<file path="src/rtl/serial_tx.sv">
// serial_tx: parallel-in, serial-out transmitter feeding a serial-load shift register.
// Accepts one W-bit word on DIN_VALID/DIN_READY and shifts it out one bit per clock,
// MSB-first (RL=0) or LSB-first (RL=1). If enabled, an even-parity bit follows the data.
// A one-cycle DONE strobe marks the end of each word.
//
// Ports:
//   CLK, RST             clock (rising edge); synchronous active-low reset
//   DIN, DIN_VALID       parallel word and its valid flag
//   DIN_READY            word accepted on this edge if DIN_VALID=1 (combinational)
//   RL                   bit order, sampled when a word is accepted
//   SOUT, FRAME          serial bit; FRAME=1 while SOUT carries a data bit (registered)
//   PAR_STB, DONE        parity-bit marker and end-of-word strobe (registered)
module serial_tx #(
  parameter int W      = 8,
  parameter int PAR_EN = 0
) (
  input  logic         CLK,
  input  logic         RST,
  input  logic [W-1:0] DIN,
  input  logic         DIN_VALID,
  output logic         DIN_READY,
  input  logic         RL,
  output logic         SOUT,
  output logic         FRAME,
  output logic         PAR_STB,
  output logic         DONE
);

  localparam int CW = (W > 1) ? $clog2(W) : 1;
  localparam logic [CW-1:0] LAST = CW'(W - 1);

  typedef enum logic [1:0] {
    S_IDLE   = 2'd0,
    S_SHIFT  = 2'd1,
    S_PARITY = 2'd2,
    S_DONE   = 2'd3
  } state_t;

  state_t         state_q;
  logic [W-1:0]   sh_q;      // shift register, drained toward the output end
  logic [W-1:0]   word_q;    // untouched copy of the accepted word, used for parity
  logic [CW-1:0]  cnt_q;     // index of the bit currently on SOUT
  logic           rl_q;
  logic           sout_q;
  logic           frame_q;
  logic           par_stb_q;
  logic           done_q;

  logic [W-1:0]   sh_d;
  logic           last_bit;

  // Register contents after one more shift; the bit that will be on SOUT next
  // sits at the output end of sh_d.
  always_comb begin
    sh_d     = rl_q ? (sh_q >> 1) : (sh_q << 1);
    last_bit = (cnt_q == LAST);
  end

  assign DIN_READY = (state_q == S_IDLE) && RST;

  assign SOUT    = sout_q;
  assign FRAME   = frame_q;
  assign PAR_STB = par_stb_q;
  assign DONE    = done_q;

  // Outputs are registered: every branch computes the value SOUT/FRAME/PAR_STB/DONE
  // must show in the cycle that follows this edge.
  always_ff @(posedge CLK) begin
    if (!RST) begin
      state_q   <= S_IDLE;
      sh_q      <= '0;
      word_q    <= '0;
      cnt_q     <= '0;
      rl_q      <= 1'b0;
      sout_q    <= 1'b0;
      frame_q   <= 1'b0;
      par_stb_q <= 1'b0;
      done_q    <= 1'b0;
    end else begin
      unique case (state_q)
        S_IDLE: begin
          if (DIN_VALID) begin
            state_q <= S_SHIFT;
            sh_q    <= DIN;
            word_q  <= DIN;
            rl_q    <= RL;
            cnt_q   <= '0;
            sout_q  <= RL ? DIN[0] : DIN[W-1];
            frame_q <= 1'b1;
          end
        end

        S_SHIFT: begin
          sh_q <= sh_d;
          if (last_bit) begin
            frame_q <= 1'b0;
            if (PAR_EN != 0) begin
              state_q   <= S_PARITY;
              par_stb_q <= 1'b1;
              sout_q    <= ^word_q;
            end else begin
              state_q <= S_DONE;
              done_q  <= 1'b1;
              sout_q  <= 1'b0;
            end
          end else begin
            // Hold the counter at W-1 on the last bit so it never wraps mid-word.
            cnt_q  <= cnt_q + CW'(1);
            sout_q <= rl_q ? sh_d[0] : sh_d[W-1];
          end
        end

        S_PARITY: begin
          state_q   <= S_DONE;
          par_stb_q <= 1'b0;
          done_q    <= 1'b1;
          sout_q    <= 1'b0;
        end

        S_DONE: begin
          state_q <= S_IDLE;
          done_q  <= 1'b0;
        end

        default: begin
          state_q <= S_IDLE;
        end
      endcase
    end
  end

endmodule

</file>
<file path="config.mk">
export PLATFORM = ihp-sg13g2
export DESIGN_NAME = serial_tx
export DESIGN_NICKNAME = d
export VERILOG_FILES = /design/src/rtl/serial_tx.sv
export SDC_FILE = /design/constraint.sdc
export NUM_CORES = 1
export LEC_CHECK = 0
export BUFFER_PORTS_ARGS = -buffer_cell sg13g2_buf_2
export CAP_MARGIN = 0
export CORE_MARGIN = 35
export CORE_UTILIZATION = 25
export CTS_BUF_LIST = sg13g2_buf_2 sg13g2_buf_4 sg13g2_buf_8
export CTS_CLUSTER_SIZE = 6
export DETAILED_ROUTE_END_ITERATION = 10
export GPL_ROUTABILITY_DRIVEN = 0
export MAX_ROUTING_LAYER = Metal4
export SLEW_MARGIN = 30
export SYNTH_ARGS = -nofsm -noshare
export SYNTH_HDL_FRONTEND = slang
export SYNTH_SLANG_ARGS = --single-unit
</file>
<file path="constraint.sdc">
create_clock -name CLK -period 1.5 [get_ports CLK]
set_clock_uncertainty 0.1 [all_clocks]
set_input_delay 0.225 -clock CLK [delete_from_list [all_inputs] [get_ports CLK]]
set_output_delay 0.225 -clock CLK [all_outputs]
set_load 0.01 [all_outputs]
</file>
<file path="ihp-sg13g2_excerpts/config.mk">
# From ihp-sg13g2/config.mk (excerpt)
# A value set with ?= is a default, which the design's own settings replace.
export DONT_USE_CELLS += \
sg13g2_lgcp_1 \
sg13g2_sighold \
sg13g2_slgcp_1 \
sg13g2_dfrbp_2
export MIN_ROUTING_LAYER    ?= Metal2
export MAX_ROUTING_LAYER    ?= Metal5
</file>
<file path="ihp-sg13g2_excerpts/tech.lef">
# From ihp-sg13g2/lef/sg13g2_tech.lef (excerpt)
LAYER Metal1
  TYPE ROUTING ;
  DIRECTION HORIZONTAL ;
  PITCH 0.42 ;
  WIDTH 0.16 ;
END Metal1
LAYER Metal2
  TYPE ROUTING ;
  DIRECTION VERTICAL ;
  PITCH 0.48 ;
  WIDTH 0.20 ;
END Metal2
LAYER Metal3
  TYPE ROUTING ;
  DIRECTION HORIZONTAL ;
  PITCH 0.42 ;
  WIDTH 0.20 ;
END Metal3
LAYER Metal4
  TYPE ROUTING ;
  DIRECTION VERTICAL ;
  PITCH 0.48 ;
  WIDTH 0.20 ;
END Metal4
LAYER Metal5
  TYPE ROUTING ;
  DIRECTION HORIZONTAL ;
  PITCH 0.42 ;
  WIDTH 0.20 ;
END Metal5
# From ihp-sg13g2/lef/sg13g2_stdcell.lef (excerpt)
SITE CoreSite
  CLASS CORE ;
  SIZE 0.48 BY 3.78 ;
END CoreSite
</file>
<file path="ihp-sg13g2_excerpts/setRC.tcl">
# From ihp-sg13g2/setRC.tcl (excerpt)
# kohm/um and pF/um, for estimates until the routed wires are extracted.
set_layer_rc -layer Metal2 -resistance 2.53519E-03 -capacitance 1.69121E-04
set_layer_rc -layer Metal3 -resistance 1.54329E-03 -capacitance 1.82832E-04
set_layer_rc -layer Metal4 -resistance 6.31424E-04 -capacitance 1.66454E-04
set_layer_rc -layer Metal5 -resistance 6.84051E-04 -capacitance 8.57431E-05
set_wire_rc -signal -resistance 2.07259E-03 -capacitance 1.73072E-04
set_wire_rc -clock -resistance 2.48603E-03 -capacitance 1.44812E-04
</file>
<file path="ihp-sg13g2_excerpts/cells.lib">
/* Excerpt of the cell library that the flow read, with its values unchanged. It holds, for a
   selection of cell families, the type with the most instances after synthesis (run 1). It also
   covers part of the worst setup path after synthesis (run 1). Delay tables are given for some arcs
   of that path. The other tables are samples, cut to their first index points. Everything else is
   left out. */
/* ihp-sg13g2/lib/sg13g2_stdcell_typ_1p20V_25C.lib */
library (sg13g2_stdcell_typ_1p20V_25C) {
  delay_model : table_lookup;
  capacitive_load_unit (1,pf);
  leakage_power_unit : "1pW";
  time_unit : "1ns";
  voltage_unit : "1V";
  nom_temperature : 25;
  nom_voltage : 1.2;
  operating_conditions (sg13g2_stdcell_typ_1p20V_25C) {
    process : 1;
    temperature : 25;
    voltage : 1.2;
  }
  lu_table_template (TIMING_DELAY_7x7ds1) {
    variable_1 : input_net_transition;
    variable_2 : total_output_net_capacitance;
  }
  power_lut_template (passive_POWER_7x1ds1) {
    variable_1 : input_transition_time;
  }
  cell (sg13g2_a21oi_1) {
    area : 9.072;
    cell_leakage_power : 114.477;
    pin (Y) {
      direction : "output";
      function : "!((A1*A2)+B1)";
      max_capacitance : 0.3;
    }
    pin (A1) {
      direction : "input";
      capacitance : 0.00301392;
      rise_capacitance : 0.00298592;
      fall_capacitance : 0.00304192;
    }
    pin (A2) {
      direction : "input";
      capacitance : 0.00304949;
      rise_capacitance : 0.00309582;
      fall_capacitance : 0.00300316;
    }
    pin (B1) {
      direction : "input";
      capacitance : 0.00287829;
      rise_capacitance : 0.0029488;
      fall_capacitance : 0.00280779;
    }
  }
  cell (sg13g2_and3_1) {
    area : 12.7008;
    pin (X) {
      direction : "output";
      function : "(A*B*C)";
      max_capacitance : 0.3;
      timing () {
        related_pin : "B";
        timing_sense : positive_unate;
        timing_type : combinational;
        cell_fall (TIMING_DELAY_7x7ds1) {
          index_1 ("0.0186, 0.0966, 0.174, 0.3294, 0.6408, 1.263, 2.5074");
          index_2 ("0.001, 0.0234, 0.039, 0.0648, 0.108, 0.18, 0.3");
          values ( \
            "0.0656577, 0.1233, 0.158554, 0.216025, 0.312122, 0.472035, 0.738394", \
            "0.102498, 0.161188, 0.196473, 0.254147, 0.350312, 0.510173, 0.776378", \
            "0.126763, 0.187159, 0.222501, 0.280332, 0.376346, 0.536444, 0.802641", \
            "0.161503, 0.22569, 0.261164, 0.319097, 0.415339, 0.575236, 0.841622", \
            "0.20901, 0.28044, 0.316142, 0.374215, 0.47055, 0.62985, 0.896479", \
            "0.266823, 0.351106, 0.388785, 0.446504, 0.542639, 0.702145, 0.968107", \
            "0.333945, 0.437544, 0.479415, 0.539161, 0.636429, 0.795597, 1.06211" \
          );
        }
      }
    }
    pin (A) {
      direction : "input";
      capacitance : 0.00253572;
      rise_capacitance : 0.0025286;
      fall_capacitance : 0.00254283;
    }
    pin (B) {
      direction : "input";
      capacitance : 0.00251441;
      rise_capacitance : 0.00255653;
      fall_capacitance : 0.00247229;
    }
    pin (C) {
      direction : "input";
      capacitance : 0.00252248;
      rise_capacitance : 0.00257661;
      fall_capacitance : 0.00246835;
    }
  }
  cell (sg13g2_dfrbpq_1) {
    area : 48.9888;
    cell_leakage_power : 510.516;
    pin (Q) {
      direction : "output";
      function : "IQ";
      max_capacitance : 0.3;
    }
    pin (CLK) {
      direction : "input";
      capacitance : 0.00276968;
      rise_capacitance : 0.00296935;
      fall_capacitance : 0.00253673;
      internal_power () {
        rise_power (passive_POWER_7x1ds1) {
          index_1 ("0.0186, 0.0966, 0.174");
          values ( \
            "0.0110468, 0.0106605, 0.0106869" \
          );
        }
      }
    }
    pin (D) {
      direction : "input";
      capacitance : 0.00141962;
      rise_capacitance : 0.00140953;
      fall_capacitance : 0.00142972;
    }
    pin (RESET_B) {
      direction : "input";
      capacitance : 0.00508666;
      rise_capacitance : 0.00509659;
      fall_capacitance : 0.00507838;
    }
    ff (IQ,IQN) {
      clear : "RESET_B'";
      clocked_on : "CLK";
      next_state : "D";
    }
  }
  cell (sg13g2_nand2_1) {
    area : 7.2576;
    cell_leakage_power : 81.2456;
    pin (Y) {
      direction : "output";
      function : "!(A*B)";
      max_capacitance : 0.3;
    }
    pin (A) {
      direction : "input";
      capacitance : 0.00288593;
      rise_capacitance : 0.00292764;
      fall_capacitance : 0.00284422;
    }
    pin (B) {
      direction : "input";
      capacitance : 0.00297812;
      rise_capacitance : 0.00309603;
      fall_capacitance : 0.0028602;
    }
  }
  cell (sg13g2_nand4_1) {
    area : 10.8864;
    pin (Y) {
      direction : "output";
      function : "!(A*B*C*D)";
      max_capacitance : 0.3;
      timing () {
        related_pin : "D";
        timing_sense : negative_unate;
        timing_type : combinational;
        cell_fall (TIMING_DELAY_7x7ds1) {
          index_1 ("0.0186, 0.0966, 0.174, 0.3294, 0.6408, 1.263, 2.5074");
          index_2 ("0.001, 0.0234, 0.039, 0.0648, 0.108, 0.18, 0.3");
          values ( \
            "0.0829563, 0.26089, 0.383439, 0.585524, 0.924268, 1.4886, 2.429", \
            "0.108794, 0.289985, 0.412895, 0.615797, 0.954387, 1.51909, 2.45905", \
            "0.1265, 0.313436, 0.436884, 0.639755, 0.978807, 1.54337, 2.48389", \
            "0.15249, 0.354015, 0.480567, 0.684932, 1.02435, 1.58912, 2.53059", \
            "0.187634, 0.422377, 0.557601, 0.77073, 1.11463, 1.68012, 2.62139", \
            "0.228723, 0.531543, 0.685669, 0.918641, 1.28188, 1.86062, 2.80524", \
            "0.284925, 0.693449, 0.885356, 1.15815, 1.56272, 2.18255, 3.1595" \
          );
        }
      }
    }
    pin (A) {
      direction : "input";
      capacitance : 0.00287103;
      rise_capacitance : 0.00290247;
      fall_capacitance : 0.00283958;
    }
    pin (B) {
      direction : "input";
      capacitance : 0.00301034;
      rise_capacitance : 0.00310698;
      fall_capacitance : 0.00291369;
    }
    pin (C) {
      direction : "input";
      capacitance : 0.00302907;
      rise_capacitance : 0.00313842;
      fall_capacitance : 0.00291972;
    }
    pin (D) {
      direction : "input";
      capacitance : 0.00299934;
      rise_capacitance : 0.00312127;
      fall_capacitance : 0.00287742;
    }
  }
  cell (sg13g2_o21ai_1) {
    area : 9.072;
    cell_leakage_power : 126.64;
    pin (Y) {
      direction : "output";
      function : "!((A1+A2)*B1)";
      max_capacitance : 0.3;
    }
    pin (A1) {
      direction : "input";
      capacitance : 0.00337155;
      rise_capacitance : 0.00346418;
      fall_capacitance : 0.00327892;
    }
    pin (A2) {
      direction : "input";
      capacitance : 0.0033406;
      rise_capacitance : 0.00352754;
      fall_capacitance : 0.00315366;
    }
    pin (B1) {
      direction : "input";
      capacitance : 0.00320963;
      rise_capacitance : 0.00329962;
      fall_capacitance : 0.00311964;
    }
  }
}
</file>
## Use of the excerpt's cells after synthesis (run 1)

Instances and area:

| cell type | count | total area (um2) |
|---|---|---|
| dfrbpq_1 | 17 | 832.8 |
| a21oi_1 | 12 | 108.9 |
| o21ai_1 | 10 | 90.7 |
| nand2_1 | 10 | 72.6 |
| nand4_1 | 2 | 21.8 |
| and3_1 | 1 | 12.7 |
| types not in the excerpt (21) | 52 | 600.3 |
| total | 104 | 1739.7 |

## Cell delays on the worst setup path before layout (run 1)

Ideal clock, no wire load.

| start of the path | value |
|---|---|
| kind | flip-flop to flip-flop |
| launch clock arrival | 0.0000 ns |

Arcs:

| cell type | timing arc | edges | input slew (ns) | load capacitance (pF) | arc delay (ns) |
|---|---|---|---|---|---|
| dfrbpq_1 | CLK -> Q | rise -> rise | 0.0000 | 0.0178 | 0.1961 |
| nor2b_2 | B_N -> Y | rise -> rise | 0.0815 | 0.0249 | 0.1800 |
| buf_8 | A -> X | rise -> rise | 0.1197 | 0.0315 | 0.1133 |
| nand4_1 | D -> Y | rise -> fall | 0.0336 | 0.0055 | 0.1239 |
| and3_1 | B -> X | fall -> fall | 0.1033 | 0.0014 | 0.1057 |

| end of the path | value |
|---|---|
| arrival time | 0.7189 ns |
| data required time | 1.2824 ns |
| slack | 0.5635 ns |

==> results of run 1 <==
Yosys cell counts:
cell,instances
buf_1,2
buf_8,1
tiehi,1
a21oi_1,12
nor2_1,5
mux2_2,2
nor2_2,1
nor2b_2,1
a221oi_1,2
nor2b_1,2
and3_1,1
buf_2,2
nand4_1,2
buf_16,1
dfrbpq_1,17
mux2_1,7
or2_1,1
nor3_1,1
nand3_1,4
nand2_2,1
inv_1,6
o21ai_1,10
nand2b_1,2
nand2_1,10
tielo,1
a22oi_1,7
and2_1,2
worst min path at each step:
stage          cells after the start        to
5_1_grt                            2  cnt_q[2]
2_1_floorplan                      2   sh_q[0]
6_report                           2  cnt_q[2]
4_1_cts                            2  cnt_q[2]
3_3_place_gp                       2      SOUT
3_5_place_dp                       2   sh_q[7]
cell type report:
class	count	area, µm²	area share
sequential	17	832.8	0.4117
multi-input combinational	73	758.4	0.3749
timing repair buffer	21	179.6	0.08879
tie	18	130.6	0.06457
clock buffer	5	72.58	0.03587
inverter	6	32.66	0.01614
clock inverter	3	16.33	0.008072
worst max-delay path, delay by kind of cell, from the launching register on:
family	cells	cell delay [ps]
AND/OR/NAND/NOR	2	370
flip-flops	1	240
buffers and inverters	1	90
layer usage:
layer	up-vias	track usage
Metal5	-	-
Metal2	346	0.04473
Metal3	6	0.03533
Metal4	0	0
Metal1	436	-
sequential cells by signal (all words and copies together) (netlist names):
register,flops
FRAME,1
cnt_q,3
DONE,1
state_q,2
sh_q,8
rl_q,1
SOUT,1
power by group:
| group | total (µW) | switching, µW | internal, µW |
|---|---|---|---|
| combinational | 101 | 53.9 | 47.2 |
| clock | 234 | 106 | 128 |
| sequential | 661 | 15.1 | 646 |
| total | 996 | 175 | 821 |
cell usage in the layout (no fill, tap or decap), types with 2 or more instances in the layout:
cell type / netlist / final
nand2b_1: 2 / 2
buf_4: 0 / 5
nand4_1: 2 / 2
inv_1: 6 / 9
nor2_1: 5 / 5
dfrbpq_1: 17 / 17
a21oi_1: 12 / 12
buf_1: 2 / 6
tiehi: 1 / 17
a221oi_1: 2 / 2
buf_2: 2 / 15
a22oi_1: 7 / 7
mux2_2: 2 / 2
nand2_1: 10 / 10
nor2b_1: 2 / 2
and2_1: 2 / 2
mux2_1: 7 / 7
o21ai_1: 10 / 10
nand3_1: 4 / 4
per-stage QoR:
step                cells  total power, µW    util
finish                143            996.2  0.3069
global route          143             1037  0.3069
CTS                   143             1003  0.3069
detailed placement    135            767.5  0.2934
global placement      135            768.1  0.2934
floorplan             120            736.6       -
kinds of logic (layout without fill, tap and decap cells):
kind of cell,after synthesis,count (layout)
other,2,18
flip-flops,17,17
AO/OA/AOI/OAI,31,31
buffers and inverters,12,35
multiplexers,9,9
AND/OR/NAND/NOR,33,33
==> flow_summary.yaml, run 1 <==
clock_network:
  cts_tree: "done"
  cts_root_buffer: "buf_4"
  cts-buffers-inserted: 5
  clock_latency_ps: 180
  cts.sinks: 17
  hold_buffers: 0
  path_clk_slew_ps: 40
  h-tree-depth: 2
  cts_setup_buffers: 0
  clock_path_buffers: 2
  ctsResizeCount: 0
synthesis:
  yosys.area_share.simple: 0.1648
  syn_inst: 104
  synth_area_leaders: "dfrbpq_1, mux2_1, a21oi_1"
  ys_warn_count: 1
  synth_area_leader_cell: "dfrbpq_1"
  yosys.area.top_type_share: 0.4787
  synth_cell_type_count: 27
  avgSynthCellArea_um2: 16.73
  synth_comb_area_leader: "compound AO/OA/AOI/OAI gates"
  synth_compound_area_frac: 0.1751
  synth_xor_area_frac: 0
  synth.mux.area_fraction: 0.09595
  ys_ff_latch: 17
  ys_seq_area_frac: 0.4787
  netlist_area_mm2: 0.001740
detailed_routing:
  drt_iter0_drc: 59
  drt_wl_total_um: 3289
  top_layer_used: "Metal4"
  drcViolationCount: 0
  wl_metal4_um: 12
  dr_total_vias: 788
  vias_per_cell: 5.510
  drt.antenna.violating_nets: 0
  wl_metal2_um: 1690
  routedWlPerCell_um: 23.00
  route.metal3.wl_um: 1587
  drt_pass1_iterations: 4
setup_path:
  crit_slowest_cell: "dfrbpq_1"
  critPathLaunchType: "flop"
  slowest_delay_ps: 240
  worstSetupPathType: "flop to output pin"
  worstPathArrival_ps: 890
  path_cells: "nor2_1 > and2_1 > buf_2"
  crit-reg2reg-launch: "state_q[1]"
  r2r_cells: 6
  crit_path_max_fanout: 7
  r2r_slack_ps: 370
  crit_path_start: "state_q[1]"
  critPathCaptureType: "output pin"
  crit_end: "DIN_READY"
  r2r-end: "sh_q[6]"
  required_ps: 1170
timing:
  finalHoldViolCount: 0
  timing.final.max_slew_violations: 0
  tightest_slew_ps: 240.3
  fmax_mhz: 824.2
  setup_violations: 0
  period_share: 0.8089
  finalSetupTns_ps: 0
  hold_ws_ps: 130.3
  period_minus_slack_ps: 1213
  grt_setup_unrepaired: "false"
  drv_fanout: 0
  relSlewSlack: 0.9042
  fin_ws_ps: 286.7
grt:
  antenna_found_initial: 0
  overflow: 0
  grt_max_degree: 9
  grt_pass1_wl_um: 5104
  grt_usage: 0.02736
  grt_pass1_vias: 840
cells_and_area:
  layout-drive-gt1-share: 0.1748
  diodes: 0
  area_growth_pct: 16.27
  design_area_mm2: 0.002023
  n_fill_cell: 453
  layout.nets: 154
die:
  ios: 17
  die_area_mm2: 0.02354
  placementRows: 21
  coreArea_mm2: 0.006592
  die_h_um: 153.4
  start_util: 0.2640
  fp.dieW_um: 153.4
  tap_cells: 0
power_and_ir_drop:
  power_density_mw_per_mm2: 492.4
  max-vdd-ir-drop_mv: 3.420
  power.leakage_uw: 0.2903
place:
  place_area_mm2: 0.001934
  io_buffer_count: 15
  hpwlAfterDp_um: 2686
  place_ws_ps: 341.4
min_path:
  min_from: "DIN_VALID"
  hold_class: "primary input to flop"
job:
  cap_violations: 0
outcome:
  run_status: "finished clean"
No activity file was read; power rests on OpenSTA's default activity.
==> run 2, diff against run 1 <==
==> constraint.sdc (replaced) <==
create_clock -name CLK -period 1.15 [get_ports CLK]
set_clock_uncertainty 0.1 [all_clocks]
set_input_delay 0.1725 -clock CLK [delete_from_list [all_inputs] [get_ports CLK]]
set_output_delay 0.1725 -clock CLK [all_outputs]
set_load 0.01 [all_outputs]
==> run 2 against run 1 <==
Power rose by 32%. Sequential share of layout area fell by 0.29 points. Combinational power rose by 37%. Sequential power rose by 30%. Critical path depth rose by 2. Worst hold slack got worse by 41 ps. Clock-buffer cell count did not move. Global-route usage rose by 0.16 points. Non-clock buffer count did not move. First-iteration DRC count fell by 25%. Highest routed layer unchanged.
==> flow_summary.yaml, run 2 (same netlist as run 1, synthesis figures left out) <==
setup_path:
  critPathLaunchType: "flop"
  path_buf_inv: 1
  slowest_delay_ps: 240
  path_cells: "nor2_1 > nor2_2 > buf_4 > o21ai_1 > a21oi_1"
  worstPathArrival_ps: 1030
  crit_family: "simple AND/OR/NAND/NOR gates"
  required_ps: 1110
  crit_path_max_fanout: 8
  r2r_cells: 5
  crit_cells: 5
  worstSetupPathType: "flop to flop"
  crit_slowest_cell: "dfrbpq_1"
  critPathCaptureType: "flop"
cells_and_area:
  layout-drive-gt1-share: 0.2028
  largest_register: "sh_q"
  top_regs: "sh_q (8), cnt_q (3), state_q (2)"
  layout_common_cells: "dfrbpq_1, tiehi, buf_2, a21oi_1"
  n_fill_cell: 465
  largest_register_ffs: 8
  layout.nets: 154
  area_growth_pct: 17.10
  diodes: 0
clock_network:
  clock_path_buffers: 2
  clock_latency_ps: 190
  path_clk_slew_ps: 40
  cts_root_buffer: "buf_4"
  cts-buffers-inserted: 5
  cts.sinks: 17
  cts_tree: "done"
  h-tree-depth: 2
  hold_buffers: 0
  ctsResizeCount: 0
  cts_setup_buffers: 0
timing:
  fmax_mhz: 934.4
  grt_setup_unrepaired: "false"
  tightest_slew_ps: 177.1
  setup_violations: 0
  hold_ws_ps: 89.19
  period_share: 0.9306
  relSlewSlack: 0.9294
  period_minus_slack_ps: 1070
  drv_fanout: 0
  timing.final.max_slew_violations: 0
  finalHoldViolCount: 0
  finalSetupTns_ps: 0
place:
  io_buffer_count: 15
  hpwlAfterDp_um: 2756
die:
  tap_cells: 0
  start_util: 0.2640
  coreArea_mm2: 0.006592
  ios: 17
  fp.dieW_um: 153.4
  die_area_mm2: 0.02354
  placementRows: 21
  die_h_um: 153.4
grt:
  grt_usage: 0.02901
  grt_pass1_wl_um: 5428
  overflow: 0
  antenna_found_initial: 0
  grt_pass1_vias: 868
  grt_max_degree: 9
detailed_routing:
  dr_total_vias: 811
  vias_per_cell: 5.671
  routedWlPerCell_um: 24.61
  drt_pass1_iterations: 4
  drcViolationCount: 0
  drt_wl_total_um: 3519
  drt.antenna.violating_nets: 0
  drt_iter0_drc: 44
power_and_ir_drop:
  power.leakage_uw: 0.2884
  power_density_mw_per_mm2: 643.4
  max-vdd-ir-drop_mv: 9.051
job:
  cap_violations: 0
outcome:
  run_status: "finished clean"
min_path:
  holdPathStages: 3
  hold_class: "primary input to flop"
==> run 2: layout make-up <==
| cell class | instances | area [µm²] | share of cell area |
|---|---|---|---|
| inverters | 6 | 32.66 | 0.01603 |
| clock buffers | 5 | 72.58 | 0.03562 |
| multi-input cells | 73 | 762.0 | 0.3740 |
| flip-flops and latches | 17 | 832.8 | 0.4087 |
| repair buffers | 21 | 190.5 | 0.09350 |
| tie cells | 18 | 130.6 | 0.06411 |
| clock inverters | 3 | 16.33 | 0.008014 |
==> run 2: metrics by stage <==
stage / instance area (µm²) / utilization / worst slack, ps / cells / total power, µW
6_report: 2038 / 0.3091 / 79.79 / 143 / 1311
5_1_grt: 2038 / 0.3091 / 10.74 / 143 / 1366
4_1_cts: 2032 / 0.3083 / 9.257 / 143 / 1320
3_5_place_dp: 1943 / 0.2948 / 90.41 / 135 / 1005
3_3_place_gp: 1943 / 0.2948 / 116.2 / 135 / 1003
2_1_floorplan: 1856 / - / 213.5 / 120 / 960.8
==> run 2: worst paths after layout <==
check / startpoint / end / slack (ps)
min: RL / rl_q / 90
max reg2reg: state_q[0] / sh_q[3] / 80
max: state_q[0] / sh_q[3] / 80
min reg2reg: SOUT / SOUT / 200
==> run 2: worst min-delay path, stage by stage <==
cell and delay [ps]:
buf_2 70, nand3_1 40, a21oi_1 60
==> run 2: report_power, final <==
part | total (µW) | internal [µW] | switching, µW
registers | 861 | 842 | 19.0
clock network | 312 | 167 | 144
logic | 138 | 64.2 | 74.1
==> run 2: per-layer routing <==
metal	global-route usage	vias up	wire length (µm)
Metal1	-	436	-
Metal2	0.04787	365	1804
Metal3	0.03709	10	1669
Metal4	0	0	45
Metal5	-	-	0
==> run 3, diff against run 2 <==
--- a/config.mk
+++ b/config.mk
@@ -14,6 +14,7 @@
 export DETAILED_ROUTE_END_ITERATION = 10
 export GPL_ROUTABILITY_DRIVEN = 0
 export MAX_ROUTING_LAYER = Metal4
+export RECOVER_POWER = 100
 export SLEW_MARGIN = 30
 export SYNTH_ARGS = -nofsm -noshare
 export SYNTH_HDL_FRONTEND = slang
==> run 3 against run 2 <==
Combinational power about the same. Largest cell class unchanged. Utilization down 0.11 points. Power down 0.16%. Critical path type unchanged. Sequential share of layout area up 0.15 points. Highest routed layer unchanged. Cell count unchanged.
==> flow_summary.yaml, run 3 (same netlist as run 1, synthesis figures left out) <==
power_and_ir_drop:
  power.total_uw: 1309
  power.leakage_uw: 0.2885
  power_density_mw_per_mm2: 644.6
  max-vdd-ir-drop_mv: 9.051
detailed_routing:
  drt_iter0_drc: 43
  drt.antenna.violating_nets: 0
  drt_wl_total_um: 3513
  routedWlPerCell_um: 24.57
  wl_metal4_um: 45
  drcViolationCount: 0
  drt_pass1_iterations: 4
  dr_total_vias: 811
  route.metal3.wl_um: 1665
  wl_metal2_um: 1801
  vias_per_cell: 5.671
setup_path:
  crit_slowest_cell: "dfrbpq_1"
  worstPathArrival_ps: 1030
  crit_path_max_fanout: 8
  worstSetupPathType: "flop to flop"
  critPathLaunchType: "flop"
  required_ps: 1110
  slowest_delay_ps: 240
  critPathCaptureType: "flop"
  path_cells: "nor2_1 > nor2_2 > buf_4 > o21ai_1 > a21oi_1"
  r2r_cells: 5
clock_network:
  cts_tree: "done"
  cts-buffers-inserted: 5
  cts_root_buffer: "buf_4"
  h-tree-depth: 2
  clock_path_buffers: 2
  path_clk_slew_ps: 40
  cts.sinks: 17
  clock_latency_ps: 190
cells_and_area:
  layout-drive-gt1-share: 0.1748
  largest_register: "sh_q"
  top_regs: "sh_q (8), cnt_q (3), state_q (2)"
  layout_common_cells: "dfrbpq_1, tiehi, buf_2, a21oi_1"
  diodes: 0
  largest_register_ffs: 8
  area_growth_pct: 16.68
  layout.nets: 154
  n_fill_cell: 465
timing:
  tightest_slew_ps: 177.1
  grt_setup_unrepaired: "false"
  period_minus_slack_ps: 1070
  setup_violations: 0
  finalHoldViolCount: 0
  drv_fanout: 0
  relSlewSlack: 0.9294
  fmax_mhz: 934.4
  finalSetupTns_ps: 0
  timing.final.max_slew_violations: 0
  period_share: 0.9306
die:
  ios: 17
  tap_cells: 0
  die_h_um: 153.4
  start_util: 0.2640
  coreArea_mm2: 0.006592
  die_area_mm2: 0.02354
  fp.dieW_um: 153.4
  placementRows: 21
grt:
  overflow: 0
  grt_usage: 0.02901
  grt_max_degree: 9
  grt_pass1_vias: 868
  antenna_found_initial: 0
  grt_pass1_wl_um: 5428
min_path:
  holdPathStages: 3
  hold_class: "primary input to flop"
outcome:
  run_status: "finished clean"
job:
  cap_violations: 0
place:
  io_buffer_count: 15
  hpwlAfterDp_um: 2756
## run 3: changes by cell type in the layout (fill, tap and decap cells not counted)
cell | before | now
buf_1 | 3 | 7
buf_2 | 17 | 13
## run 3: report_power, final
| group | internal [µW] | switching, µW |
|---|---|---|
| combinational | 62.6 | 73.6 |
| sequential | 842 | 18.9 |
| clock | 167 | 144 |
## run 3: worst paths after layout
path | start | to | slack [ps]
max | state_q[0] | sh_q[3] | 80
min reg2reg | SOUT | SOUT | 200
min | RL | rl_q | 90
max reg2reg | state_q[0] | sh_q[3] | 80
## run 3: metal layers
metal   share of wire  global-route usage  vias to the layer above
Metal1              -                   -                      436
Metal5              0                   -                        -
Metal2           0.51             0.04787                      365
Metal4          0.013                   0                        0
Metal3           0.47             0.03709                       10
## run 3: cell type report
class / instances / area (µm²) / share of cell area
sequential: 17 / 832.8 / 0.4102
clock buffer: 5 / 72.58 / 0.03575
multi-input combinational: 73 / 762.0 / 0.3753
clock inverter: 3 / 16.33 / 0.008043
tie: 18 / 130.6 / 0.06434
timing repair buffer: 21 / 183.3 / 0.09026
inverter: 6 / 32.66 / 0.01609
## run 3: through the flow
| step | instances | hold slack, ps | util | setup slack (ps) | instance area, µm² |
|---|---|---|---|---|---|
| after floorplan | 120 | 156.8 | - | 213.5 | 1856 |
| after global placement | 135 | 193.5 | 0.2948 | 116.2 | 1943 |
| after detailed placement | 135 | 198.0 | 0.2948 | 90.41 | 1943 |
| after CTS | 143 | 81.11 | 0.3083 | 9.257 | 2032 |
| after global routing | 143 | 78.66 | 0.3080 | 10.74 | 2030 |
| final | 143 | 89.19 | 0.3080 | 79.79 | 2030 |
## run 3: worst max-delay path, delay by kind of cell, from the launching register on
family	cells	cell delay, ps
AOI/OAI and AO/OA	2	150
DFF	1	240
buffers and inverters	1	170
and+or+nand+nor	2	280
## run 3: what timing repair did
item,in CTS,in global routing
hold buffers,0,0
resized for setup,0,2
setup buffers,0,0
setup endpoints to repair,0,3
